[config.mk]
export PLATFORM = ihp-sg13g2
export DESIGN_NAME = mem_access
export DESIGN_NICKNAME = d
export VERILOG_FILES = /design/src/rtl/mem_access_pkg.sv /design/src/rtl/mem_access_lsu_align.sv /design/src/rtl/mem_access.sv
export SDC_FILE = /design/constraint.sdc
export NUM_CORES = 1
export LEC_CHECK = 0
export ABC_AREA = 1
export BUFFER_PORTS_ARGS = -buffer_cell sg13g2_buf_2
export CORE_MARGIN = 35
export CORE_UTILIZATION = 50
export DETAILED_ROUTE_END_ITERATION = 6
export PLACE_DENSITY = 0.84
export SYNTH_ARGS = -nofsm -noshare
export SYNTH_HDL_FRONTEND = slang
export SYNTH_HIERARCHICAL = 1
export SYNTH_SLANG_ARGS = --single-unit
[constraint.sdc]
create_clock -name clk_i -period 4.9 [get_ports clk_i]
set_input_delay 0.49 -clock clk_i [delete_from_list [all_inputs] [get_ports clk_i]]
set_output_delay 0.49 -clock clk_i [all_outputs]
set_load 0.01 [all_outputs]
[src/rtl/mem_access_pkg.sv]
// rtl/mem_access_pkg.sv - shared constants and types for the memory stage
//
// Purpose: data width, funct3 encodings for load/store sizes and the
// memory-stage FSM state encoding, shared by mem_access and lsu_align.
// Ports: none (package).

package mem_access_pkg;

  localparam int XLEN = 32;

  localparam logic [2:0] F3_B  = 3'b000;
  localparam logic [2:0] F3_H  = 3'b001;
  localparam logic [2:0] F3_W  = 3'b010;
  localparam logic [2:0] F3_BU = 3'b100;
  localparam logic [2:0] F3_HU = 3'b101;

  typedef enum logic [1:0] {
    ST_IDLE = 2'b00,
    ST_REQ  = 2'b01,
    ST_WAIT = 2'b10
  } state_e;

endpackage

[src/rtl/mem_access_lsu_align.sv]
// rtl/mem_access_lsu_align.sv - byte-lane alignment for loads and stores
//
// Purpose: combinational lane logic. Produces byte enables and lane-replicated
// store data, extracts and sign/zero-extends load data, and flags misaligned
// halfword/word accesses and illegal size encodings.
// Ports:
//   addr_lo_i  in  2     low address bits
//   funct3_i   in  3     access size / signedness
//   wdata_i    in  XLEN  raw store data
//   rdata_i    in  XLEN  raw bus read data
//   be_o       out 4     byte enables
//   wdata_o    out XLEN  lane-replicated store data
//   rdata_o    out XLEN  extracted, extended load data
//   misalign_o out 1     halfword/word access not naturally aligned
//   legal_o    out 1     funct3 is a valid load/store size

module lsu_align
  import mem_access_pkg::*;
(
  input  logic [1:0]      addr_lo_i,
  input  logic [2:0]      funct3_i,
  input  logic [XLEN-1:0] wdata_i,
  input  logic [XLEN-1:0] rdata_i,
  output logic [3:0]      be_o,
  output logic [XLEN-1:0] wdata_o,
  output logic [XLEN-1:0] rdata_o,
  output logic            misalign_o,
  output logic            legal_o
);

  logic [XLEN-1:0] shifted;

  // Bring the addressed byte/halfword down to bit 0 before extension.
  assign shifted = rdata_i >> {addr_lo_i, 3'b000};

  always_comb begin
    be_o       = 4'b0000;
    wdata_o    = wdata_i;
    rdata_o    = shifted;
    misalign_o = 1'b0;
    legal_o    = 1'b1;
    case (funct3_i)
      F3_B, F3_BU: begin
        be_o    = 4'b0001 << addr_lo_i;
        wdata_o = {4{wdata_i[7:0]}};
        rdata_o = (funct3_i == F3_B) ? {{24{shifted[7]}}, shifted[7:0]}
                                     : {24'd0, shifted[7:0]};
      end
      F3_H, F3_HU: begin
        be_o       = 4'b0011 << {addr_lo_i[1], 1'b0};
        wdata_o    = {2{wdata_i[15:0]}};
        rdata_o    = (funct3_i == F3_H) ? {{16{shifted[15]}}, shifted[15:0]}
                                        : {16'd0, shifted[15:0]};
        misalign_o = addr_lo_i[0];
      end
      F3_W: begin
        be_o       = 4'b1111;
        misalign_o = (addr_lo_i != 2'b00);
      end
      default: legal_o = 1'b0;
    endcase
  end

endmodule

[src/rtl/mem_access.sv]
// rtl/mem_access.sv - rv32im memory stage with req/gnt/rvalid data bus
//
// Purpose: accepts one instruction from execute in IDLE, runs loads/stores
// on the data bus, returns extended load data and passes rd/csr writeback
// fields through. Stalls the pipeline while a bus access is outstanding.
// Ports:
//   clk_i, rst_ni                          clock, sync active-low reset
//   valid_i                                new instruction from execute
//   rd_addr_i/rd_we_i/rd_data_i            destination, enable, ALU/store data
//   mem_addr_i/mem_re_i/mem_we_i/opfunc3_i memory request
//   csr_addr_i/csr_data_i/csr_we_i         CSR writeback, passed through
//   dbus_gnt_i/dbus_rvalid_i/dbus_rdata_i  bus response side
//   dbus_req_o/dbus_we_o/dbus_addr_o       bus request side
//   dbus_be_o/dbus_wdata_o                 byte enables, write data
//   rd_*_o, csr_*_o                        writeback outputs
//   mem_stall_o                            pipeline freeze (combinational)
//   misalign_o/badaddr_o                   misaligned-access pulse + address

module mem_access
  import mem_access_pkg::*;
(
  input  logic            clk_i,
  input  logic            rst_ni,
  input  logic            valid_i,
  input  logic [4:0]      rd_addr_i,
  input  logic            rd_we_i,
  input  logic [XLEN-1:0] rd_data_i,
  input  logic [XLEN-1:0] mem_addr_i,
  input  logic            mem_re_i,
  input  logic            mem_we_i,
  input  logic [2:0]      opfunc3_i,
  input  logic [11:0]     csr_addr_i,
  input  logic [XLEN-1:0] csr_data_i,
  input  logic            csr_we_i,
  input  logic            dbus_gnt_i,
  input  logic            dbus_rvalid_i,
  input  logic [XLEN-1:0] dbus_rdata_i,
  output logic            dbus_req_o,
  output logic            dbus_we_o,
  output logic [XLEN-1:0] dbus_addr_o,
  output logic [3:0]      dbus_be_o,
  output logic [XLEN-1:0] dbus_wdata_o,
  output logic [4:0]      rd_addr_o,
  output logic [XLEN-1:0] rd_data_o,
  output logic            rd_we_o,
  output logic [11:0]     csr_addr_o,
  output logic [XLEN-1:0] csr_data_o,
  output logic            csr_we_o,
  output logic            mem_stall_o,
  output logic            misalign_o,
  output logic [XLEN-1:0] badaddr_o
);

  state_e          state_q, state_d;
  logic            req_q, req_d;
  logic            dbus_we_q, dbus_we_d;
  logic [XLEN-1:0] dbus_addr_q, dbus_addr_d;
  logic [3:0]      be_q, be_d;
  logic [XLEN-1:0] wdata_q, wdata_d;
  logic [4:0]      rd_addr_q, rd_addr_d;
  logic [XLEN-1:0] rd_data_q, rd_data_d;
  logic            rd_we_q, rd_we_d;
  logic [11:0]     csr_addr_q, csr_addr_d;
  logic [XLEN-1:0] csr_data_q, csr_data_d;
  logic            csr_we_q, csr_we_d;
  logic            misalign_q, misalign_d;
  logic [XLEN-1:0] badaddr_q, badaddr_d;

  // Fields captured at acceptance, held until the bus access completes.
  logic [1:0]      addr_lo_q, addr_lo_d;
  logic [2:0]      f3_q, f3_d;
  logic            is_load_q, is_load_d;
  logic [4:0]      cap_rd_addr_q, cap_rd_addr_d;
  logic            cap_rd_we_q, cap_rd_we_d;
  logic [11:0]     cap_csr_addr_q, cap_csr_addr_d;
  logic [XLEN-1:0] cap_csr_data_q, cap_csr_data_d;
  logic            cap_csr_we_q, cap_csr_we_d;

  logic            idle;
  logic            mem_op;
  logic [1:0]      al_addr;
  logic [2:0]      al_f3;
  logic [3:0]      al_be;
  logic [XLEN-1:0] al_wdata;
  logic [XLEN-1:0] al_rdata;
  logic            al_misalign;
  logic            al_legal;
  logic            start;

  assign idle   = (state_q == ST_IDLE);
  assign mem_op = mem_re_i | mem_we_i;

  // One aligner serves both phases: in IDLE it sees the incoming request
  // (store lanes, misalign check); otherwise the captured address/size
  // (load extraction at completion).
  assign al_addr = idle ? mem_addr_i[1:0] : addr_lo_q;
  assign al_f3   = idle ? opfunc3_i : f3_q;

  lsu_align u_align (
    .addr_lo_i  (al_addr),
    .funct3_i   (al_f3),
    .wdata_i    (rd_data_i),
    .rdata_i    (dbus_rdata_i),
    .be_o       (al_be),
    .wdata_o    (al_wdata),
    .rdata_o    (al_rdata),
    .misalign_o (al_misalign),
    .legal_o    (al_legal)
  );

  assign start = idle & valid_i & mem_op & al_legal & ~al_misalign;

  assign mem_stall_o = start | (state_q == ST_REQ) |
                       ((state_q == ST_WAIT) & ~dbus_rvalid_i);

  always_comb begin
    state_d        = state_q;
    req_d          = req_q;
    dbus_we_d      = dbus_we_q;
    dbus_addr_d    = dbus_addr_q;
    be_d           = be_q;
    wdata_d        = wdata_q;
    rd_addr_d      = rd_addr_q;
    rd_data_d      = rd_data_q;
    rd_we_d        = 1'b0;
    csr_addr_d     = csr_addr_q;
    csr_data_d     = csr_data_q;
    csr_we_d       = 1'b0;
    misalign_d     = 1'b0;
    badaddr_d      = badaddr_q;
    addr_lo_d      = addr_lo_q;
    f3_d           = f3_q;
    is_load_d      = is_load_q;
    cap_rd_addr_d  = cap_rd_addr_q;
    cap_rd_we_d    = cap_rd_we_q;
    cap_csr_addr_d = cap_csr_addr_q;
    cap_csr_data_d = cap_csr_data_q;
    cap_csr_we_d   = cap_csr_we_q;

    case (state_q)
      ST_IDLE: begin
        if (valid_i) begin
          if (!mem_op) begin
            rd_addr_d  = rd_addr_i;
            rd_data_d  = rd_data_i;
            rd_we_d    = rd_we_i;
            csr_addr_d = csr_addr_i;
            csr_data_d = csr_data_i;
            csr_we_d   = csr_we_i;
          end else if (!al_legal) begin
            // Reserved size encoding: retire as a bubble.
          end else if (al_misalign) begin
            misalign_d = 1'b1;
            badaddr_d  = mem_addr_i;
          end else begin
            state_d        = ST_REQ;
            req_d          = 1'b1;
            dbus_we_d      = mem_we_i;
            dbus_addr_d    = {mem_addr_i[XLEN-1:2], 2'b00};
            be_d           = al_be;
            wdata_d        = al_wdata;
            addr_lo_d      = mem_addr_i[1:0];
            f3_d           = opfunc3_i;
            is_load_d      = ~mem_we_i;
            cap_rd_addr_d  = rd_addr_i;
            cap_rd_we_d    = rd_we_i;
            cap_csr_addr_d = csr_addr_i;
            cap_csr_data_d = csr_data_i;
            cap_csr_we_d   = csr_we_i;
          end
        end
      end
      ST_REQ: begin
        if (dbus_gnt_i) begin
          state_d = ST_WAIT;
          req_d   = 1'b0;
        end
      end
      ST_WAIT: begin
        if (dbus_rvalid_i) begin
          state_d    = ST_IDLE;
          rd_addr_d  = cap_rd_addr_q;
          csr_addr_d = cap_csr_addr_q;
          csr_data_d = cap_csr_data_q;
          csr_we_d   = cap_csr_we_q;
          if (is_load_q) begin
            rd_data_d = al_rdata;
            rd_we_d   = cap_rd_we_q;
          end
        end
      end
      default: begin
        state_d = ST_IDLE;
        req_d   = 1'b0;
      end
    endcase
  end

  always_ff @(posedge clk_i) begin
    if (!rst_ni) begin
      state_q        <= ST_IDLE;
      req_q          <= 1'b0;
      dbus_we_q      <= 1'b0;
      dbus_addr_q    <= '0;
      be_q           <= '0;
      wdata_q        <= '0;
      rd_addr_q      <= '0;
      rd_data_q      <= '0;
      rd_we_q        <= 1'b0;
      csr_addr_q     <= '0;
      csr_data_q     <= '0;
      csr_we_q       <= 1'b0;
      misalign_q     <= 1'b0;
      badaddr_q      <= '0;
      addr_lo_q      <= '0;
      f3_q           <= '0;
      is_load_q      <= 1'b0;
      cap_rd_addr_q  <= '0;
      cap_rd_we_q    <= 1'b0;
      cap_csr_addr_q <= '0;
      cap_csr_data_q <= '0;
      cap_csr_we_q   <= 1'b0;
    end else begin
      state_q        <= state_d;
      req_q          <= req_d;
      dbus_we_q      <= dbus_we_d;
      dbus_addr_q    <= dbus_addr_d;
      be_q           <= be_d;
      wdata_q        <= wdata_d;
      rd_addr_q      <= rd_addr_d;
      rd_data_q      <= rd_data_d;
      rd_we_q        <= rd_we_d;
      csr_addr_q     <= csr_addr_d;
      csr_data_q     <= csr_data_d;
      csr_we_q       <= csr_we_d;
      misalign_q     <= misalign_d;
      badaddr_q      <= badaddr_d;
      addr_lo_q      <= addr_lo_d;
      f3_q           <= f3_d;
      is_load_q      <= is_load_d;
      cap_rd_addr_q  <= cap_rd_addr_d;
      cap_rd_we_q    <= cap_rd_we_d;
      cap_csr_addr_q <= cap_csr_addr_d;
      cap_csr_data_q <= cap_csr_data_d;
      cap_csr_we_q   <= cap_csr_we_d;
    end
  end

  assign dbus_req_o   = req_q;
  assign dbus_we_o    = dbus_we_q;
  assign dbus_addr_o  = dbus_addr_q;
  assign dbus_be_o    = be_q;
  assign dbus_wdata_o = wdata_q;
  assign rd_addr_o    = rd_addr_q;
  assign rd_data_o    = rd_data_q;
  assign rd_we_o      = rd_we_q;
  assign csr_addr_o   = csr_addr_q;
  assign csr_data_o   = csr_data_q;
  assign csr_we_o     = csr_we_q;
  assign misalign_o   = misalign_q;
  assign badaddr_o    = badaddr_q;

endmodule

[ihp-sg13g2_excerpts/config.mk]
# From ihp-sg13g2/config.mk (excerpt)
# A value set with ?= is a default, which the design's own settings replace.
export DONT_USE_CELLS += \
sg13g2_lgcp_1 \
sg13g2_sighold \
sg13g2_slgcp_1 \
sg13g2_dfrbp_2
export CORE_MARGIN ?= 17.5
export PLACE_DENSITY ?= 0.65
export MIN_ROUTING_LAYER    ?= Metal2
export MAX_ROUTING_LAYER    ?= Metal5
[ihp-sg13g2_excerpts/tech.lef]
# From ihp-sg13g2/lef/sg13g2_tech.lef (excerpt)
LAYER Metal1
  TYPE ROUTING ;
  DIRECTION HORIZONTAL ;
  PITCH 0.42 ;
  WIDTH 0.16 ;
END Metal1
LAYER Metal2
  TYPE ROUTING ;
  DIRECTION VERTICAL ;
  PITCH 0.48 ;
  WIDTH 0.20 ;
END Metal2
LAYER Metal3
  TYPE ROUTING ;
  DIRECTION HORIZONTAL ;
  PITCH 0.42 ;
  WIDTH 0.20 ;
END Metal3
LAYER Metal4
  TYPE ROUTING ;
  DIRECTION VERTICAL ;
  PITCH 0.48 ;
  WIDTH 0.20 ;
END Metal4
LAYER Metal5
  TYPE ROUTING ;
  DIRECTION HORIZONTAL ;
  PITCH 0.42 ;
  WIDTH 0.20 ;
END Metal5
# From ihp-sg13g2/lef/sg13g2_stdcell.lef (excerpt)
SITE CoreSite
  CLASS CORE ;
  SIZE 0.48 BY 3.78 ;
END CoreSite
[ihp-sg13g2_excerpts/setRC.tcl]
# From ihp-sg13g2/setRC.tcl (excerpt)
# Resistance in kohm and capacitance in pF, per um of wire. Final timing uses extracted values instead.
set_layer_rc -layer Metal2 -resistance 2.53519E-03 -capacitance 1.69121E-04
set_layer_rc -layer Metal3 -resistance 1.54329E-03 -capacitance 1.82832E-04
set_layer_rc -layer Metal4 -resistance 6.31424E-04 -capacitance 1.66454E-04
set_layer_rc -layer Metal5 -resistance 6.84051E-04 -capacitance 8.57431E-05
set_wire_rc -signal -resistance 2.07259E-03 -capacitance 1.73072E-04
set_wire_rc -clock -resistance 2.48603E-03 -capacitance 1.44812E-04
[ihp-sg13g2_excerpts/cells.lib]
/* Excerpt of the cell library that the flow read, with its values unchanged. It holds, for a
   selection of cell families, the type with the most total area after synthesis of the first run.
   Some cells of the worst setup path after layout of the first run are included. Some of that
   path's arcs have their delay table, in full. Everything else is left out. */
/* ihp-sg13g2/lib/sg13g2_stdcell_typ_1p20V_25C.lib */
library (sg13g2_stdcell_typ_1p20V_25C) {
  delay_model : table_lookup;
  capacitive_load_unit (1,pf);
  leakage_power_unit : "1pW";
  time_unit : "1ns";
  voltage_unit : "1V";
  nom_temperature : 25;
  nom_voltage : 1.2;
  operating_conditions (sg13g2_stdcell_typ_1p20V_25C) {
    process : 1;
    temperature : 25;
    voltage : 1.2;
  }
  lu_table_template (TIMING_DELAY_7x7ds1) {
    variable_1 : input_net_transition;
    variable_2 : total_output_net_capacitance;
  }
  cell (sg13g2_a21oi_1) {
    area : 9.072;
    cell_leakage_power : 114.477;
    pin (Y) {
      direction : "output";
      function : "!((A1*A2)+B1)";
    }
    pin (A1) {
      direction : "input";
      capacitance : 0.00301392;
    }
    pin (A2) {
      direction : "input";
      capacitance : 0.00304949;
    }
    pin (B1) {
      direction : "input";
      capacitance : 0.00287829;
    }
  }
  cell (sg13g2_buf_1) {
    area : 7.2576;
    pin (X) {
      direction : "output";
      function : "A";
      timing () {
        related_pin : "A";
        timing_sense : positive_unate;
        timing_type : combinational;
        cell_rise (TIMING_DELAY_7x7ds1) {
          index_1 ("0.0186, 0.0966, 0.174, 0.3294, 0.6408, 1.263, 2.5074");
          index_2 ("0.001, 0.0234, 0.039, 0.0648, 0.108, 0.18, 0.3");
          values ( \
            "0.0497009, 0.115315, 0.158891, 0.230819, 0.350969, 0.551218, 0.884669", \
            "0.0829743, 0.149228, 0.192875, 0.26469, 0.385024, 0.585176, 0.91895", \
            "0.103788, 0.170779, 0.214343, 0.286279, 0.406452, 0.606907, 0.940268", \
            "0.132908, 0.202704, 0.246186, 0.317797, 0.437829, 0.63809, 0.971759", \
            "0.172056, 0.249008, 0.292117, 0.363637, 0.483223, 0.683356, 1.01661", \
            "0.224761, 0.315172, 0.358203, 0.429152, 0.5489, 0.747993, 1.08054", \
            "0.295565, 0.406667, 0.45348, 0.525325, 0.64542, 0.845755, 1.1786" \
          );
        }
      }
    }
    pin (A) {
      direction : "input";
      capacitance : 0.00226339;
    }
  }
  cell (sg13g2_dfrbpq_1) {
    area : 48.9888;
    cell_leakage_power : 510.516;
    pin (Q) {
      direction : "output";
      function : "IQ";
    }
    pin (CLK) {
      direction : "input";
      capacitance : 0.00276968;
    }
    pin (D) {
      direction : "input";
      capacitance : 0.00141962;
    }
    pin (RESET_B) {
      direction : "input";
      capacitance : 0.00508666;
    }
    ff (IQ,IQN) {
      clear : "RESET_B'";
      clocked_on : "CLK";
      next_state : "D";
    }
  }
  cell (sg13g2_nand2_1) {
    area : 7.2576;
    cell_leakage_power : 81.2456;
    pin (Y) {
      direction : "output";
      function : "!(A*B)";
    }
    pin (A) {
      direction : "input";
      capacitance : 0.00288593;
    }
    pin (B) {
      direction : "input";
      capacitance : 0.00297812;
    }
  }
  cell (sg13g2_nor3_1) {
    area : 9.072;
    pin (Y) {
      direction : "output";
      function : "!(A+B+C)";
      timing () {
        related_pin : "C";
        timing_sense : negative_unate;
        timing_type : combinational;
        cell_rise (TIMING_DELAY_7x7ds1) {
          index_1 ("0.0186, 0.0966, 0.174, 0.3294, 0.6408, 1.263, 2.5074");
          index_2 ("0.001, 0.0234, 0.039, 0.0648, 0.108, 0.18, 0.3");
          values ( \
            "0.05497, 0.255903, 0.392517, 0.618077, 0.995398, 1.62475, 2.67217", \
            "0.079928, 0.28532, 0.42247, 0.648649, 1.02742, 1.6559, 2.70405", \
            "0.0963977, 0.315647, 0.452484, 0.678887, 1.0568, 1.68655, 2.73439", \
            "0.11943, 0.375461, 0.516709, 0.74326, 1.12112, 1.75048, 2.79877", \
            "0.152682, 0.473243, 0.633798, 0.873176, 1.25466, 1.88333, 2.93113", \
            "0.200094, 0.611651, 0.809913, 1.09075, 1.50509, 2.14683, 3.19143", \
            "0.268871, 0.802406, 1.05985, 1.41127, 1.91209, 2.6306, 3.7215" \
          );
        }
      }
    }
    pin (A) {
      direction : "input";
      capacitance : 0.00301098;
    }
    pin (B) {
      direction : "input";
      capacitance : 0.00302226;
    }
    pin (C) {
      direction : "input";
      capacitance : 0.00289876;
    }
  }
  cell (sg13g2_o21ai_1) {
    area : 9.072;
    cell_leakage_power : 126.64;
    pin (Y) {
      direction : "output";
      function : "!((A1+A2)*B1)";
      timing () {
        related_pin : "A2";
        timing_sense : negative_unate;
        timing_type : combinational;
        cell_fall (TIMING_DELAY_7x7ds1) {
          index_1 ("0.0186, 0.0966, 0.174, 0.3294, 0.6408, 1.263, 2.5074");
          index_2 ("0.001, 0.0234, 0.039, 0.0648, 0.108, 0.18, 0.3");
          values ( \
            "0.0393224, 0.133673, 0.19786, 0.304057, 0.481726, 0.777599, 1.27088", \
            "0.0625656, 0.168741, 0.233757, 0.340186, 0.518086, 0.81456, 1.30742", \
            "0.0752713, 0.197652, 0.26575, 0.373535, 0.551716, 0.848064, 1.34173", \
            "0.0903018, 0.244209, 0.320506, 0.435625, 0.617644, 0.914489, 1.40805", \
            "0.105905, 0.314431, 0.408094, 0.540585, 0.739224, 1.04678, 1.54334", \
            "0.119384, 0.412472, 0.536391, 0.703169, 0.938571, 1.28172, 1.80436", \
            "0.127418, 0.532428, 0.707497, 0.935265, 1.23622, 1.65535, 2.25106" \
          );
        }
      }
    }
    pin (A1) {
      direction : "input";
      capacitance : 0.00337155;
    }
    pin (A2) {
      direction : "input";
      capacitance : 0.0033406;
    }
    pin (B1) {
      direction : "input";
      capacitance : 0.00320963;
    }
  }
}
======== Use of the excerpt's cells after synthesis of the first run ========
instances and area
  cell type                      count  area (sq um)
  dfrbpq_1                       243    11904.3
  a21oi_1                        276    2503.9
  o21ai_1                        243    2204.5
  nand2_1                        184    1335.4
  buf_1                          61     442.7
  nor3_1                         3      27.2
  types not in the excerpt (18)  544    4445.3
  total                          1554   22863.3

======== Worst setup path after layout of the first run, arc by arc ========
Loads are pin plus wire capacitance. Wire resistance can move a delay away from a plain table lookup.
launch
  path kind ............................... register -> register
  clock arrival at the launching flip-flop .. 0.2851 ns
arcs
  cell type  timing arc  transitions   input wire delay (ns)  input transition (ns)  fanout  load capacitance (pF)  arc delay (ns)
  dfrbpq_1   CLK to Q    rise to rise  0.0000                 0.0244                 5       0.0234                 0.2244
  nor2_2     B to Y      rise to fall  0.0002                 0.1010                 7       0.0348                 0.1049
  buf_1      A to X      fall to fall  0.0004                 0.0745                 8       0.0314                 0.1502
  o21ai_1    A2 to Y     fall to rise  0.0002                 0.1030                 8       0.0439                 0.3960
  inv_1      A to Y      rise to fall  0.0005                 0.4512                 3       0.0141                 0.1656
  nor3_1     C to Y      fall to rise  0.0001                 0.1305                 3       0.0129                 0.1993
  nand2_1    A to Y      rise to fall  0.0001                 0.2008                 1       0.0037                 0.0857
  o21ai_1    B1 to Y     fall to rise  0.0000                 0.0629                 2       0.0117                 0.0821
  inv_1      A to Y      rise to fall  0.0002                 0.1517                 1       0.0032                 0.0566
  nand2_1    A to Y      fall to rise  0.0000                 0.0389                 3       0.0164                 0.0761
  inv_1      A to Y      rise to fall  0.0002                 0.0973                 1       0.0031                 0.0470
  nand2_1    B to Y      fall to rise  0.0000                 0.0305                 7       0.0300                 0.1150
  buf_1      A to X      rise to rise  0.0005                 0.1314                 8       0.0346                 0.1898
  buf_1      A to X      rise to rise  0.0008                 0.1468                 8       0.0330                 0.1898
  buf_1      A to X      rise to rise  0.0005                 0.1404                 8       0.0328                 0.1873
  buf_1      A to X      rise to rise  0.0004                 0.1395                 7       0.0272                 0.1716
  buf_1      A to X      rise to rise  0.0004                 0.1173                 8       0.0340                 0.1843
  o21ai_1    A2 to Y     rise to fall  0.0002                 0.1441                 1       0.0052                 0.0919
  a21oi_1    B1 to Y     fall to rise  0.0000                 0.0603                 1       0.0048                 0.0822
at the end point
  arrival ................................. 3.0896 ns
  required time ........................... 5.0599 ns
  path slack .............................. 1.9704 ns

==> results_tabular.tex, run 1 <==
\begin{tabular}{lr}
\hline
Metric & Value \\
\hline
\multicolumn{2}{l}{\textbf{Clocking}} \\
\quad Number of hold-repair buffers added at the cts stage & 0 \\
\quad Clock insertion delay at the later pin of the skew report & 0.30 ns \\
\quad Setup bufs post-CTS & 0 \\
\quad Clock tree sinks & 243 \\
\quad CTS-repair resized insts & 0 \\
\quad H-tree levels & 3 \\
\quad Clock transition at path regs & roughly 0.020 ns \\
\quad Root buffer selected by CTS & sg13g2\_buf\_8 \\
\quad Longest Clk Path Bufs & 3 \\
\quad Clock buffer count from CTS & 40 \\
\quad Clock tree from TritonCTS & built \\
\multicolumn{2}{l}{\textbf{GRT}} \\
\quad Grt total ovfl & 0 \\
\quad GRT Resource Usage Total & 9.48\% \\
\quad Vias in the first global route & 11900 \\
\quad First-pass GRT wire length & 88.0 mm \\
\quad Pin count of the biggest net entering global routing & 9 \\
\quad Number of antenna violations at the first check in global routing & 0 \\
\multicolumn{2}{l}{\textbf{Die}} \\
\quad Num tapcells & 0 \\
\quad Top-level I/O count & 344 \\
\quad Effective utilization at floorplan & about half \\
\quad Area of the placeable core & 44400 um2 \\
\quad Cell row count & 55 \\
\quad Die outline width & 284 um \\
\quad Die area & 80600 um2 \\
\quad Vertical die dimension & 284 um \\
\multicolumn{2}{l}{\textbf{Final layout}} \\
\quad Post-Layout Cell Count & around 2200 \\
\quad Nets & around 2400 \\
\quad Ant diodes & 0 \\
\quad Fin area & 29300 um2 \\
\quad Ratio of cells with drive above 1 in the final layout & 17.9\% \\
\quad Area growth from synthesis to layout & 28.3\% \\
\multicolumn{2}{l}{\textbf{Route}} \\
\quad Iteration-0 DRC Markers & 689 \\
\quad Vias per cell & 5.43 \\
\quad Remaining DRCs & 0 \\
\quad Detailed-routing iteration count for the pre-antenna-repair pass & 4 \\
\quad Post-detailed-route count of antenna-violating nets & 0 \\
\quad Vias after detailed routing & 12000 \\
\quad Average routed wire per standard cell & between 20 and 30 um \\
\quad Aggregate routed wire length & 60.9 mm \\
\multicolumn{2}{l}{\textbf{Job}} \\
\quad Number of maximum-capacitance constraint violations & 0 \\
\multicolumn{2}{l}{\textbf{STA}} \\
\quad Final Max Slew Viols & 0 \\
\quad Relative max-transition margin & 82.0\% \\
\quad Worst-case setup margin in the final layout & 1.97 ns \\
\quad Final critical-path share of the clock period & between 50\% and 60\% \\
\quad Slew at the pin closest to its max-slew limit & 0.451 ns \\
\quad Hold Violations, Final & 0 \\
\quad Highest clock rate & 341 MHz \\
\quad Pins over their fanout limit & 0 \\
\quad Setup TNS Final & 0 ns \\
\quad Maximum clock skew at final layout & between 0.01 and 0.015 ns \\
\quad Final critical-path required period & 2.93 ns \\
\quad Setup repair after global routing missed its margin & no \\
\quad Final number of setup-violating endpoints & 0 \\
\multicolumn{2}{l}{\textbf{Setup path}} \\
\quad Max FO, Critical Path & 8 \\
\quad WP data arrival & 3.09 ns \\
\quad Required time of the critical path & 5.06 ns \\
\quad Nature of the critical path endpoint & register \\
\quad WS Path Type & register to register \\
\quad Kind of launch point of the worst setup path & register \\
\multicolumn{2}{l}{\textbf{Synthesis}} \\
\quad Yosys synthesis warning count & 4 \\
\quad Top cell type's share of synthesized area & a little over half \\
\quad Number of flip-flops and latches in the synthesized netlist & around 240 \\
\quad Count of mapped cells out of synthesis & 1554 \\
\quad Area contributors post-synth & sg13g2\_dfrbpq\_1 52\%, sg13g2\_a21oi\_1 11\%, sg13g2\_o21ai\_1 9.6\% \\
\quad Count leader, synth & sg13g2\_a21oi\_1 \\
\quad Cell area after synthesis & roughly 23000 um2 \\
\quad Biggest area consumer among synthesized cells & sg13g2\_dfrbpq\_1 \\
\quad Post-synth top flop & sg13g2\_dfrbpq\_1 \\
\quad Cell types with the highest counts after synthesis & 276 x sg13g2\_a21oi\_1, 243 x sg13g2\_dfrbpq\_1, 243 x sg13g2\_o21ai\_1 \\
\quad Post-synthesis sequential area ratio & 52.1\% \\
\quad Syn\_area\_per\_cell & 14.7 um2 \\
\quad Cell variety after synth & 24 \\
\multicolumn{2}{l}{\textbf{Placed design}} \\
\quad Worst slack at placement & between 1.5 and 2 ns \\
\quad Total placed cells including tap cells & between 2000 and 2500 \\
\quad Number of buffers added on ports & 341 \\
\quad Final weighted congestion in routability-driven placement & 0.607 \\
\quad DP HPWL & 51.4 mm \\
\quad Placed Area & around 28000 um2 \\
\multicolumn{2}{l}{\textbf{Pwr}} \\
\quad Worst voltage drop across the vdd grid & 10.9 mV \\
\quad Standby leakage power & $\sim$1100 nW \\
\quad Post-layout total power & $\sim$5.5 mW \\
\quad Power Density & 187 nW/um2 \\
\multicolumn{2}{l}{\textbf{Min path}} \\
\quad Kind of path behind the tightest hold check & register to register \\
\multicolumn{2}{l}{\textbf{Run status}} \\
\quad Run status & complete, no violations \\
\hline
\end{tabular}
==> critical path, stage by stage, from the launching register on <==
cell and delay (ns):
sg13g2_dfrbpq_1 0.22, sg13g2_nor2_2 0.10, sg13g2_buf_1 0.15, sg13g2_o21ai_1 0.40
sg13g2_inv_1 0.17, sg13g2_nor3_1 0.20, sg13g2_nand2_1 0.09, sg13g2_o21ai_1 0.08
sg13g2_inv_1 0.06, sg13g2_nand2_1 0.08, sg13g2_inv_1 0.05, sg13g2_nand2_1 0.11
sg13g2_buf_1 0.19, sg13g2_buf_1 0.19, sg13g2_buf_1 0.19, sg13g2_buf_1 0.17
sg13g2_buf_1 0.18, sg13g2_o21ai_1 0.09, sg13g2_a21oi_1 0.08
==> cell usage in the layout (no fill, tap or decap) <==
| cell type | n |
|---|---|
| sg13g2_a21oi_1 | 276 |
| sg13g2_buf_1 | 169 |
| sg13g2_buf_16 | 33 |
| sg13g2_buf_2 | 341 |
| sg13g2_buf_8 | 9 |
| sg13g2_dfrbpq_1 | 243 |
| sg13g2_inv_1 | 185 |
| sg13g2_inv_2 | 2 |
| sg13g2_inv_4 | 1 |
| sg13g2_mux2_1 | 10 |
| sg13g2_nand2_1 | 184 |
| sg13g2_nand2_2 | 3 |
| sg13g2_nand2b_1 | 11 |
| sg13g2_nand3_1 | 75 |
| sg13g2_nand3b_1 | 1 |
| sg13g2_nand4_1 | 1 |
| sg13g2_nor2_1 | 95 |
| sg13g2_nor2_2 | 6 |
| sg13g2_nor2b_1 | 81 |
| sg13g2_nor3_1 | 3 |
| sg13g2_nor3_2 | 1 |
| sg13g2_o21ai_1 | 243 |
| sg13g2_tiehi | 243 |
| sg13g2_tielo | 2 |
==> sequential cells by signal, summed over array words and instances, names as in the netlist, 2 cells and up <==
name            cells
badaddr_o          32
cap_csr_data_q     32
csr_data_o         32
dbus_wdata_o       32
rd_data_o          32
dbus_addr_o        30
cap_csr_addr_q     12
csr_addr_o         12
cap_rd_addr_q       5
rd_addr_o           5
dbus_be_o           4
f3_q                3
addr_lo_q           2
state_q             2
==> report_power, final <==
group	switching, mW	internal, mW
clock network	0.587	1.11
registers	0.0641	2.97
logic	0.459	0.296
total	1.11	4.37
==> layout make-up <==
class                      instances  area [um2]
sequential                       243       11900
tie                              245        1780
timing repair buffer             510        4320
inverter                         188        1030
fill                            2313       15100
clock buffer                      42        1710
multi-input combinational        990        8590
==> cell families after synthesis <==
| family | Yosys count | synth area share (%) |
|---|---|---|
| buffers and inverters | 319 | 10.3 |
| AO/OA/AOI/OAI | 519 | 20.6 |
| multiplexers | 10 | 0.794 |
| flip-flops | 243 | 52.1 |
| other | 2 | 0.0635 |
| AND/OR/NAND/NOR | 461 | 16.2 |
==> per-stage QoR <==
| stage | hold WS, ns | utilization, % |
|---|---|---|
| floorplan | 0.269 | - |
| global placement | 0.273 | 62.2 |
| detailed placement | 0.277 | 62.2 |
| CTS | 0.285 | 66.1 |
| global route | 0.298 | 66.1 |
| finish | 0.283 | 66.1 |
==> worst paths after layout <==
check                           depth (start not counted)  slack (ns)                         endpoint                       start
worst max-delay path                                   18        1.97  cap_csr_data_q[14]$_SDFFE_PN0P_     state_q[0]$_SDFFE_PN0P_
worst min-delay path                                    2        0.28       rd_data_o[15]$_SDFFE_PN0P_  rd_data_o[15]$_SDFFE_PN0P_
worst max register to register                         18        1.97  cap_csr_data_q[14]$_SDFFE_PN0P_     state_q[0]$_SDFFE_PN0P_
worst min register to register                          2        0.28       rd_data_o[15]$_SDFFE_PN0P_  rd_data_o[15]$_SDFFE_PN0P_
==> layer usage <==
| layer | global-route usage (%) | up-vias | wire, um | part of all wire, % |
|---|---|---|---|---|
| Metal4 | 0.173 | 8 | 2040 | 3.3 |
| Metal5 | 0.0340 | - | 112 | 0.18 |
| Metal3 | 15.3 | 318 | 27200 | 45 |
| Metal2 | 23.2 | 5401 | 31600 | 52 |
| Metal1 | - | 6318 | - | - |
(Power assumes the default switching activity.)
==> run 2, diff against run 1 <==
Clock period 4.9 ns to 2.9 ns, I/O delays scaled along.
==> run 2 against run 1 <==
Net effect: cell count up 0.50%; first-iteration DRC count increased by 14%; sequential cell count did not move; clock skew down 0.0018 ns; power up 69%; final area increased by 0.43%; worst setup slack got worse by 1.5 ns; hold slack worse by 0.11 ns; combinational power grew 72%; utilization up 0.28 points; count of clock-buffer cells in the layout unchanged; routed wire length grew 1.4%; critical path type is now register to primary output.
==> results_tabular.tex, run 2 (synthesis gave the netlist of run 1 again) <==
\begin{tabular}{lr}
\hline
Metric & Value \\
\hline
\multicolumn{2}{l}{\textbf{Run status}} \\
\quad Run status & complete, no violations \\
\multicolumn{2}{l}{\textbf{Final layout}} \\
\quad Ant diodes & 0 (unchanged) \\
\quad Area growth from synthesis to layout & 28.9\% \\
\quad Count of filler cells inserted in the layout & 2255 (-2.5\%) \\
\quad Nets & 2386 (+0.46\%) \\
\quad Fin area & 29500 um2 (+0.43\%) \\
\quad Most common cell after layout, fill and taps aside & sg13g2\_buf\_2 \\
\quad Ratio of cells with drive above 1 in the final layout & 18.3\% (+0.41 points) \\
\quad Commonest cells after routing, fill and taps aside & 349 x sg13g2\_buf\_2, 276 x sg13g2\_a21oi\_1, 243 x sg13g2\_o21ai\_1, 243 x sg13g2\_dfrbpq\_1, 243 x sg13g2\_tiehi \\
\multicolumn{2}{l}{\textbf{Setup path}} \\
\quad WP data arrival & 2.15 ns (-0.94 ns) \\
\quad Kind of launch point of the worst setup path & register \\
\quad Nature of the critical path endpoint & primary output \\
\quad Max FO, Critical Path & 8 (unchanged) \\
\quad WS Path Type & register to primary output \\
\quad Required time of the critical path & 2.61 ns (-2.45 ns) \\
\quad Setup slack of the most critical reg-to-reg path & 0.55 ns (-1.42 ns) \\
\multicolumn{2}{l}{\textbf{Placed design}} \\
\quad Placed Area & 27800 um2 (+0.45\%) \\
\quad DP HPWL & 51.8 mm (+0.83\%) \\
\quad Number of buffers added on ports & 341 (unchanged) \\
\quad Final weighted congestion in routability-driven placement & 0.605 (-0.26\%) \\
\multicolumn{2}{l}{\textbf{GRT}} \\
\quad GRT Resource Usage Total & 9.62\% (+0.14 points) \\
\quad Grt total ovfl & 0 (unchanged) \\
\quad First-pass GRT wire length & 88.8 mm (+0.88\%) \\
\quad Vias in the first global route & 12000 (+0.57\%) \\
\quad Number of antenna violations at the first check in global routing & 0 (unchanged) \\
\quad Pin count of the biggest net entering global routing & 9 (unchanged) \\
\multicolumn{2}{l}{\textbf{Clocking}} \\
\quad Clock tree from TritonCTS & built \\
\quad Clock transition at path regs & 0.02 ns (about the same) \\
\quad Clock buffer count from CTS & 40 (unchanged) \\
\quad Clock insertion delay at the later pin of the skew report & 0.29 ns (about the same) \\
\quad Number of hold-repair buffers added at the cts stage & 0 (unchanged) \\
\quad Longest Clk Path Bufs & 3 (unchanged) \\
\quad Setup bufs post-CTS & 0 (unchanged) \\
\quad CTS-repair resized insts & 0 (unchanged) \\
\quad H-tree levels & 3 (unchanged) \\
\quad Root buffer selected by CTS & sg13g2\_buf\_8 \\
\quad Clock tree sinks & 243 (unchanged) \\
\multicolumn{2}{l}{\textbf{Pwr}} \\
\quad Share of total power consumed by net switching & 20.1\% (-0.093 points) \\
\quad Internal power & 7.40 mW (+69\%) \\
\quad Post-layout total power & 9.27 mW (+69\%) \\
\quad Sw power & 1.87 mW (+68\%) \\
\quad Proportion of power drawn by flip-flops and latches & 55.2\% (about the same) \\
\quad Clock power frac & 30.7\% (-0.3 points) \\
\quad Standby leakage power & 1110 nW (+0.31\%) \\
\quad Combinational share of power & 14.0\% (+0.2 points) \\
\quad Power Density & 315 nW/um2 (+68\%) \\
\quad Worst voltage drop across the vdd grid & 4.11 mV (-62\%) \\
\multicolumn{2}{l}{\textbf{Route}} \\
\quad Post-detailed-route count of antenna-violating nets & 0 (unchanged) \\
\quad Vias per cell & 5.48 (+1.0\%) \\
\quad Sum of Metal4 wire segment lengths after detailed routing & 2.24 mm (+9.9\%) \\
\quad Detailed-routing iteration count for the pre-antenna-repair pass & 5 (+1) \\
\quad Average routed wire per standard cell & 27.7 um (+0.93\%) \\
\quad Remaining DRCs & 0 (unchanged) \\
\quad Vias after detailed routing & 12200 (+1.5\%) \\
\quad Metal3 Wirelength & 27.6 mm (+1.7\%) \\
\quad Wire length on Metal2 & 31.9 mm (+0.79\%) \\
\quad Aggregate routed wire length & 61.8 mm (+1.4\%) \\
\quad Iteration-0 DRC Markers & 787 (+14\%) \\
\multicolumn{2}{l}{\textbf{Min path}} \\
\quad Kind of path behind the tightest hold check & input port to register \\
\multicolumn{2}{l}{\textbf{STA}} \\
\quad Highest clock rate & 409 MHz \\
\quad Pins over their fanout limit & 0 (unchanged) \\
\quad Maximum clock skew at final layout & 0.0126 ns (-0.00182 ns) \\
\quad Final number of setup-violating endpoints & 0 (unchanged) \\
\quad Final Max Slew Viols & 0 (unchanged) \\
\quad Slew at the pin closest to its max-slew limit & 0.455 ns (+0.00418 ns) \\
\quad Relative max-transition margin & 81.8\% (-0.17 points) \\
\quad Final critical-path required period & 2.44 ns \\
\quad Hold Violations, Final & 0 (unchanged) \\
\quad Setup TNS Final & 0 ns (unchanged) \\
\quad Final critical-path share of the clock period & 84.2\% \\
\quad Setup repair after global routing missed its margin & no \\
\multicolumn{2}{l}{\textbf{Die}} \\
\quad Area of the placeable core & 44400 um2 (unchanged) \\
\quad Die area & 80600 um2 (unchanged) \\
\quad Num tapcells & 0 (unchanged) \\
\quad Effective utilization at floorplan & 51.5\% (unchanged) \\
\quad Top-level I/O count & 344 (unchanged) \\
\quad Cell row count & 55 (unchanged) \\
\quad Vertical die dimension & 284 um (unchanged) \\
\quad Die outline width & 284 um (unchanged) \\
\multicolumn{2}{l}{\textbf{Job}} \\
\quad Number of maximum-capacitance constraint violations & 0 (unchanged) \\
\hline
\end{tabular}
==> run 2: path summary, 6_finish.rpt <==
path | startpoint | to | depth (start not counted)
min | mem_addr_i[23] | dbus_addr_o[23]$_SDFFE_PN0P_ | 3
min reg2reg | badaddr_o[18]$_SDFFE_PN0P_ | badaddr_o[18]$_SDFFE_PN0P_ | 2
max reg2reg | state_q[0]$_SDFFE_PN0P_ | cap_csr_addr_q[6]$_SDFFE_PN0P_ | 15
max | state_q[0]$_SDFFE_PN0P_ | mem_stall_o | 12
==> run 2: cell type report <==
type / count / area, um2 / share of cell area, %
repair buffers: 521 / 4450 / 15.1
inverters: 188 / 1030 / 3.50
multi-input cells: 990 / 8590 / 29.2
clock buffers: 42 / 1710 / 5.80
flip-flops and latches: 243 / 11900 / 40.4
tie cells: 245 / 1780 / 6.03
==> run 2: power groups by stage <==
stage | clock network, mW | logic (mW) | registers, mW
after floorplan | 0 | 0.725 | 5.18
after global routing | 2.99 | 1.44 | 5.14
after global placement | 0 | 1.25 | 5.14
after detailed placement | 0 | 1.28 | 5.16
final | 2.85 | 1.30 | 5.12
after CTS | 2.88 | 1.29 | 5.12
==> run 2: metrics by stage <==
| step | setup WS [ns] | instances | hold WS (ns) | util [%] |
|---|---|---|---|---|
| floorplan | 0.948 | 1797 | 0.269 | - |
| global placement | 0.770 | 2187 | 0.273 | 62.5 |
| detailed placement | 0.591 | 2187 | 0.277 | 62.5 |
| CTS | 0.451 | 2229 | 0.145 | 66.3 |
| global route | 0.241 | 2229 | 0.137 | 66.3 |
| finish | 0.457 | 2229 | 0.176 | 66.3 |
==> run 2: worst max-delay path, cell delays in order (launching register included) <==
cell	delay (ns)
sg13g2_dfrbpq_1	0.24
sg13g2_nor2_2	0.12
sg13g2_o21ai_1	0.29
sg13g2_inv_1	0.15
sg13g2_nor3_1	0.22
sg13g2_nand2_1	0.09
sg13g2_o21ai_1	0.07
sg13g2_inv_1	0.06
sg13g2_nand2_1	0.07
sg13g2_inv_1	0.04
sg13g2_nand2_1	0.15
sg13g2_nand3_1	0.22
sg13g2_buf_2	0.15
==> run 2: routing by layer <==
metal	part of all wire, %	track usage [%]	vias to the layer above
Metal1	-	-	6339
Metal5	0.11	0	-
Metal4	3.6	0.204	6
Metal2	52	23.4	5548
Metal3	45	15.6	333
==> run 3, diff against run 2 <==
Settings changed: CORE_UTILIZATION 50 to 49, PLACE_DENSITY 0.84 to 0.85.
Clock period 2.9 ns to 2.1 ns, I/O delays scaled along.
==> run 3 against run 2 <==
Net effect: count of clock-buffer cells in the layout unchanged; sequential cell count unchanged; clock power increased by 40%; cell count increased by 1.1%; combinational power increased by 42%; first-iteration DRC count decreased by 4.4%; utilization decreased by 1.1 points; power increased by 39%; non-clock buffer count increased by 24; critical endpoint is now rd_data_o[12]$_SDFFE_PN0P_; largest cell class unchanged; largest power group unchanged; highest routed layer unchanged.
==> results_tabular.tex, run 3 (synthesis gave the netlist of run 1 again) <==
\begin{tabular}{lr}
\hline
Metric & Value \\
\hline
\multicolumn{2}{l}{\textbf{Clocking}} \\
\quad Root buffer selected by CTS & sg13g2\_buf\_8 \\
\quad Clock insertion delay at the later pin of the skew report & 0.30 ns (about the same) \\
\quad Clock tree from TritonCTS & built \\
\quad Clock buffer count from CTS & 40 (unchanged) \\
\quad Clock tree sinks & 243 (unchanged) \\
\quad H-tree levels & 3 (unchanged) \\
\quad Clock transition at path regs & 0.03 ns (about the same) \\
\quad Longest Clk Path Bufs & 3 (unchanged) \\
\multicolumn{2}{l}{\textbf{Min path}} \\
\quad Kind of path behind the tightest hold check & input port to register \\
\multicolumn{2}{l}{\textbf{Route}} \\
\quad Iteration-0 DRC Markers & 752 (-4.4\%) \\
\quad Vias after detailed routing & 12500 (+2.0\%) \\
\quad Remaining DRCs & 0 (unchanged) \\
\quad Aggregate routed wire length & 62.6 mm (+1.3\%) \\
\quad Detailed-routing iteration count for the pre-antenna-repair pass & 4 (-1) \\
\quad Post-detailed-route count of antenna-violating nets & 0 (unchanged) \\
\quad Average routed wire per standard cell & 27.8 um (+0.23\%) \\
\quad Vias per cell & 5.53 (+0.90\%) \\
\multicolumn{2}{l}{\textbf{STA}} \\
\quad Setup TNS Final & 0 ns (unchanged) \\
\quad Final number of setup-violating endpoints & 0 (unchanged) \\
\quad Pins over their fanout limit & 0 (unchanged) \\
\quad Final Max Slew Viols & 0 (unchanged) \\
\quad Maximum clock skew at final layout & 0.0131 ns (+0.000532 ns) \\
\quad Highest clock rate & 510 MHz \\
\quad Relative max-transition margin & 87.3\% (+5.5 points) \\
\quad Setup repair after global routing missed its margin & no \\
\quad Final critical-path share of the clock period & 93.4\% \\
\quad Worst-case setup margin in the final layout & 0.138 ns (-0.319 ns) \\
\quad Slew at the pin closest to its max-slew limit & 0.318 ns (-0.137 ns) \\
\quad Hold Violations, Final & 0 (unchanged) \\
\quad Final critical-path required period & 1.96 ns \\
\multicolumn{2}{l}{\textbf{Die}} \\
\quad Vertical die dimension & 286 um (+0.77\%) \\
\quad Top-level I/O count & 344 (unchanged) \\
\quad Num tapcells & 0 (unchanged) \\
\quad Area of the placeable core & 45600 um2 (+2.7\%) \\
\quad Die area & 81800 um2 (+1.5\%) \\
\quad Effective utilization at floorplan & 50.1\% (-1.4 points) \\
\quad Die outline width & 286 um (+0.77\%) \\
\quad Cell row count & 56 (+1.8\%) \\
\multicolumn{2}{l}{\textbf{GRT}} \\
\quad Pin count of the biggest net entering global routing & 9 (unchanged) \\
\quad Grt total ovfl & 0 (unchanged) \\
\quad Number of antenna violations at the first check in global routing & 0 (unchanged) \\
\quad Vias in the first global route & 12100 (+0.75\%) \\
\quad First-pass GRT wire length & 89.5 mm (+0.76\%) \\
\quad GRT Resource Usage Total & 9.60\% (-0.024 points) \\
\multicolumn{2}{l}{\textbf{Final layout}} \\
\quad Area growth from synthesis to layout & 30.1\% \\
\quad Post-route core utilization & 65.2\% (-1.1 points) \\
\quad Fin area & 29800 um2 (+0.99\%) \\
\quad Flip-flop and latch area & 11900 um2 (about the same) \\
\quad Nets & 2410 (+1.0\%) \\
\quad Ant diodes & 0 (unchanged) \\
\quad Count of filler cells inserted in the layout & 2342 (+3.9\%) \\
\quad Multi-input logic area & 8610 um2 (+0.17\%) \\
\quad Ratio of cells with drive above 1 in the final layout & 19.0\% (+0.78 points) \\
\quad Commonest cells after routing, fill and taps aside & 361 x sg13g2\_buf\_2, 276 x sg13g2\_a21oi\_1, 243 x sg13g2\_o21ai\_1, 243 x sg13g2\_tiehi, 241 x sg13g2\_dfrbpq\_1 \\
\quad Most common cell after layout, fill and taps aside & sg13g2\_buf\_2 \\
\multicolumn{2}{l}{\textbf{Setup path}} \\
\quad Setup slack of the most critical reg-to-reg path & 0.14 ns (-0.41 ns) \\
\quad WP data arrival & 2.13 ns (-0.02 ns) \\
\quad Worst-path cell with the longest stage delay & sg13g2\_buf\_2 \\
\quad Max FO, Critical Path & 8 (unchanged) \\
\quad WS Path Type & register to register \\
\quad Slowest cell delay on critical path & 0.21 ns (-0.08 ns) \\
\quad Required time of the critical path & 2.26 ns (-0.35 ns) \\
\quad Critical-path cell list & nor2\_2, buf\_1, nand2\_1, o21ai\_1, buf\_2, nand2\_1, nor2\_1, nor2\_1, nand2\_2, nand2\_2, buf\_1, o21ai\_1, nor2b\_1, a21oi\_1, nand3\_1, nand2\_1, nor2\_1 \\
\quad Crit-path leading delay family & simple AND/OR/NAND/NOR gates \\
\quad Buffers plus inverters on the worst setup path & 3 (-1) \\
\quad Kind of launch point of the worst setup path & register \\
\quad Nature of the critical path endpoint & register \\
\multicolumn{2}{l}{\textbf{Run status}} \\
\quad Run status & complete, no violations \\
\multicolumn{2}{l}{\textbf{Job}} \\
\quad Number of maximum-capacitance constraint violations & 0 (unchanged) \\
\multicolumn{2}{l}{\textbf{Pwr}} \\
\quad Worst voltage drop across the vdd grid & 10.7 mV (+160\%) \\
\quad Power Density & 434 nW/um2 (+38\%) \\
\quad Standby leakage power & 1170 nW (+5.4\%) \\
\quad Post-layout total power & 12.9 mW (+39\%) \\
\multicolumn{2}{l}{\textbf{Placed design}} \\
\quad Number of buffers added on ports & 341 (unchanged) \\
\quad Worst slack at placement & 0.0320 ns (-0.559 ns) \\
\quad Final weighted congestion in routability-driven placement & 0.604 (about the same) \\
\quad DP HPWL & 51.9 mm (+0.18\%) \\
\quad Placed Area & 27900 um2 (+0.56\%) \\
\hline
\end{tabular}
==> run 3: cell types whose count changed in the layout (fill, tap and decap cells not counted), sizes merged <==
cell,delta
buf,+24
==> run 3: metrics by stage <==
stage	cells	hold slack, ns
after detailed placement	2199	0.278
final	2253	0.0920
after global placement	2199	0.274
after global routing	2253	0.0535
after floorplan	1797	0.269
after CTS	2244	0.0566
==> run 3: worst paths after layout <==
kind,from,end,cells after the start
min,mem_addr_i[10],dbus_addr_o[10]$_SDFFE_PN0P_,3
max reg2reg,state_q[0]$_SDFFE_PN0P_,rd_data_o[12]$_SDFFE_PN0P_,17
min reg2reg,badaddr_o[21]$_SDFFE_PN0P_,badaddr_o[21]$_SDFFE_PN0P_,2
max,state_q[0]$_SDFFE_PN0P_,rd_data_o[12]$_SDFFE_PN0P_,17
==> run 3: routing by layer <==
metal	part of all wire, %	routed length (um)	track usage, %	vias to the layer above
Metal1	-	-	-	6410
Metal2	53	33300	24.4	5649
Metal3	43	27100	14.9	405
Metal4	3.4	2140	0.0627	5
Metal5	0.027	17	0	-
==> run 3: repair_timing <==
action / 4_1_cts / 5_1_grt
hold buffers: 0 / 0
setup buffers: 3 / 9
pin swaps: 3 / 3
endpoints found under the setup margin: 1 / 25
gates resized for setup: 3 / 11
endpoints found under the hold margin: 0 / 0
==> run 3: area by class of cell <==
cell class              count  area share [%]
repair buffers            545            15.8
inverters                 188            3.48
tie cells                 245            5.98
flip-flops and latches    243            40.0
multi-input cells         990            28.9
clock buffers              42            5.74
==> run 3: worst min-delay path, cell delays in order <==
cell and delay (ns):
sg13g2_buf_2 0.06, sg13g2_inv_1 0.03, sg13g2_a21oi_1 0.05
==> run 3: where the power goes <==
group	switching [mW]	internal, mW
sequential	0.153	6.92
combinational	1.10	0.743
clock	1.38	2.59
total	2.64	10.3
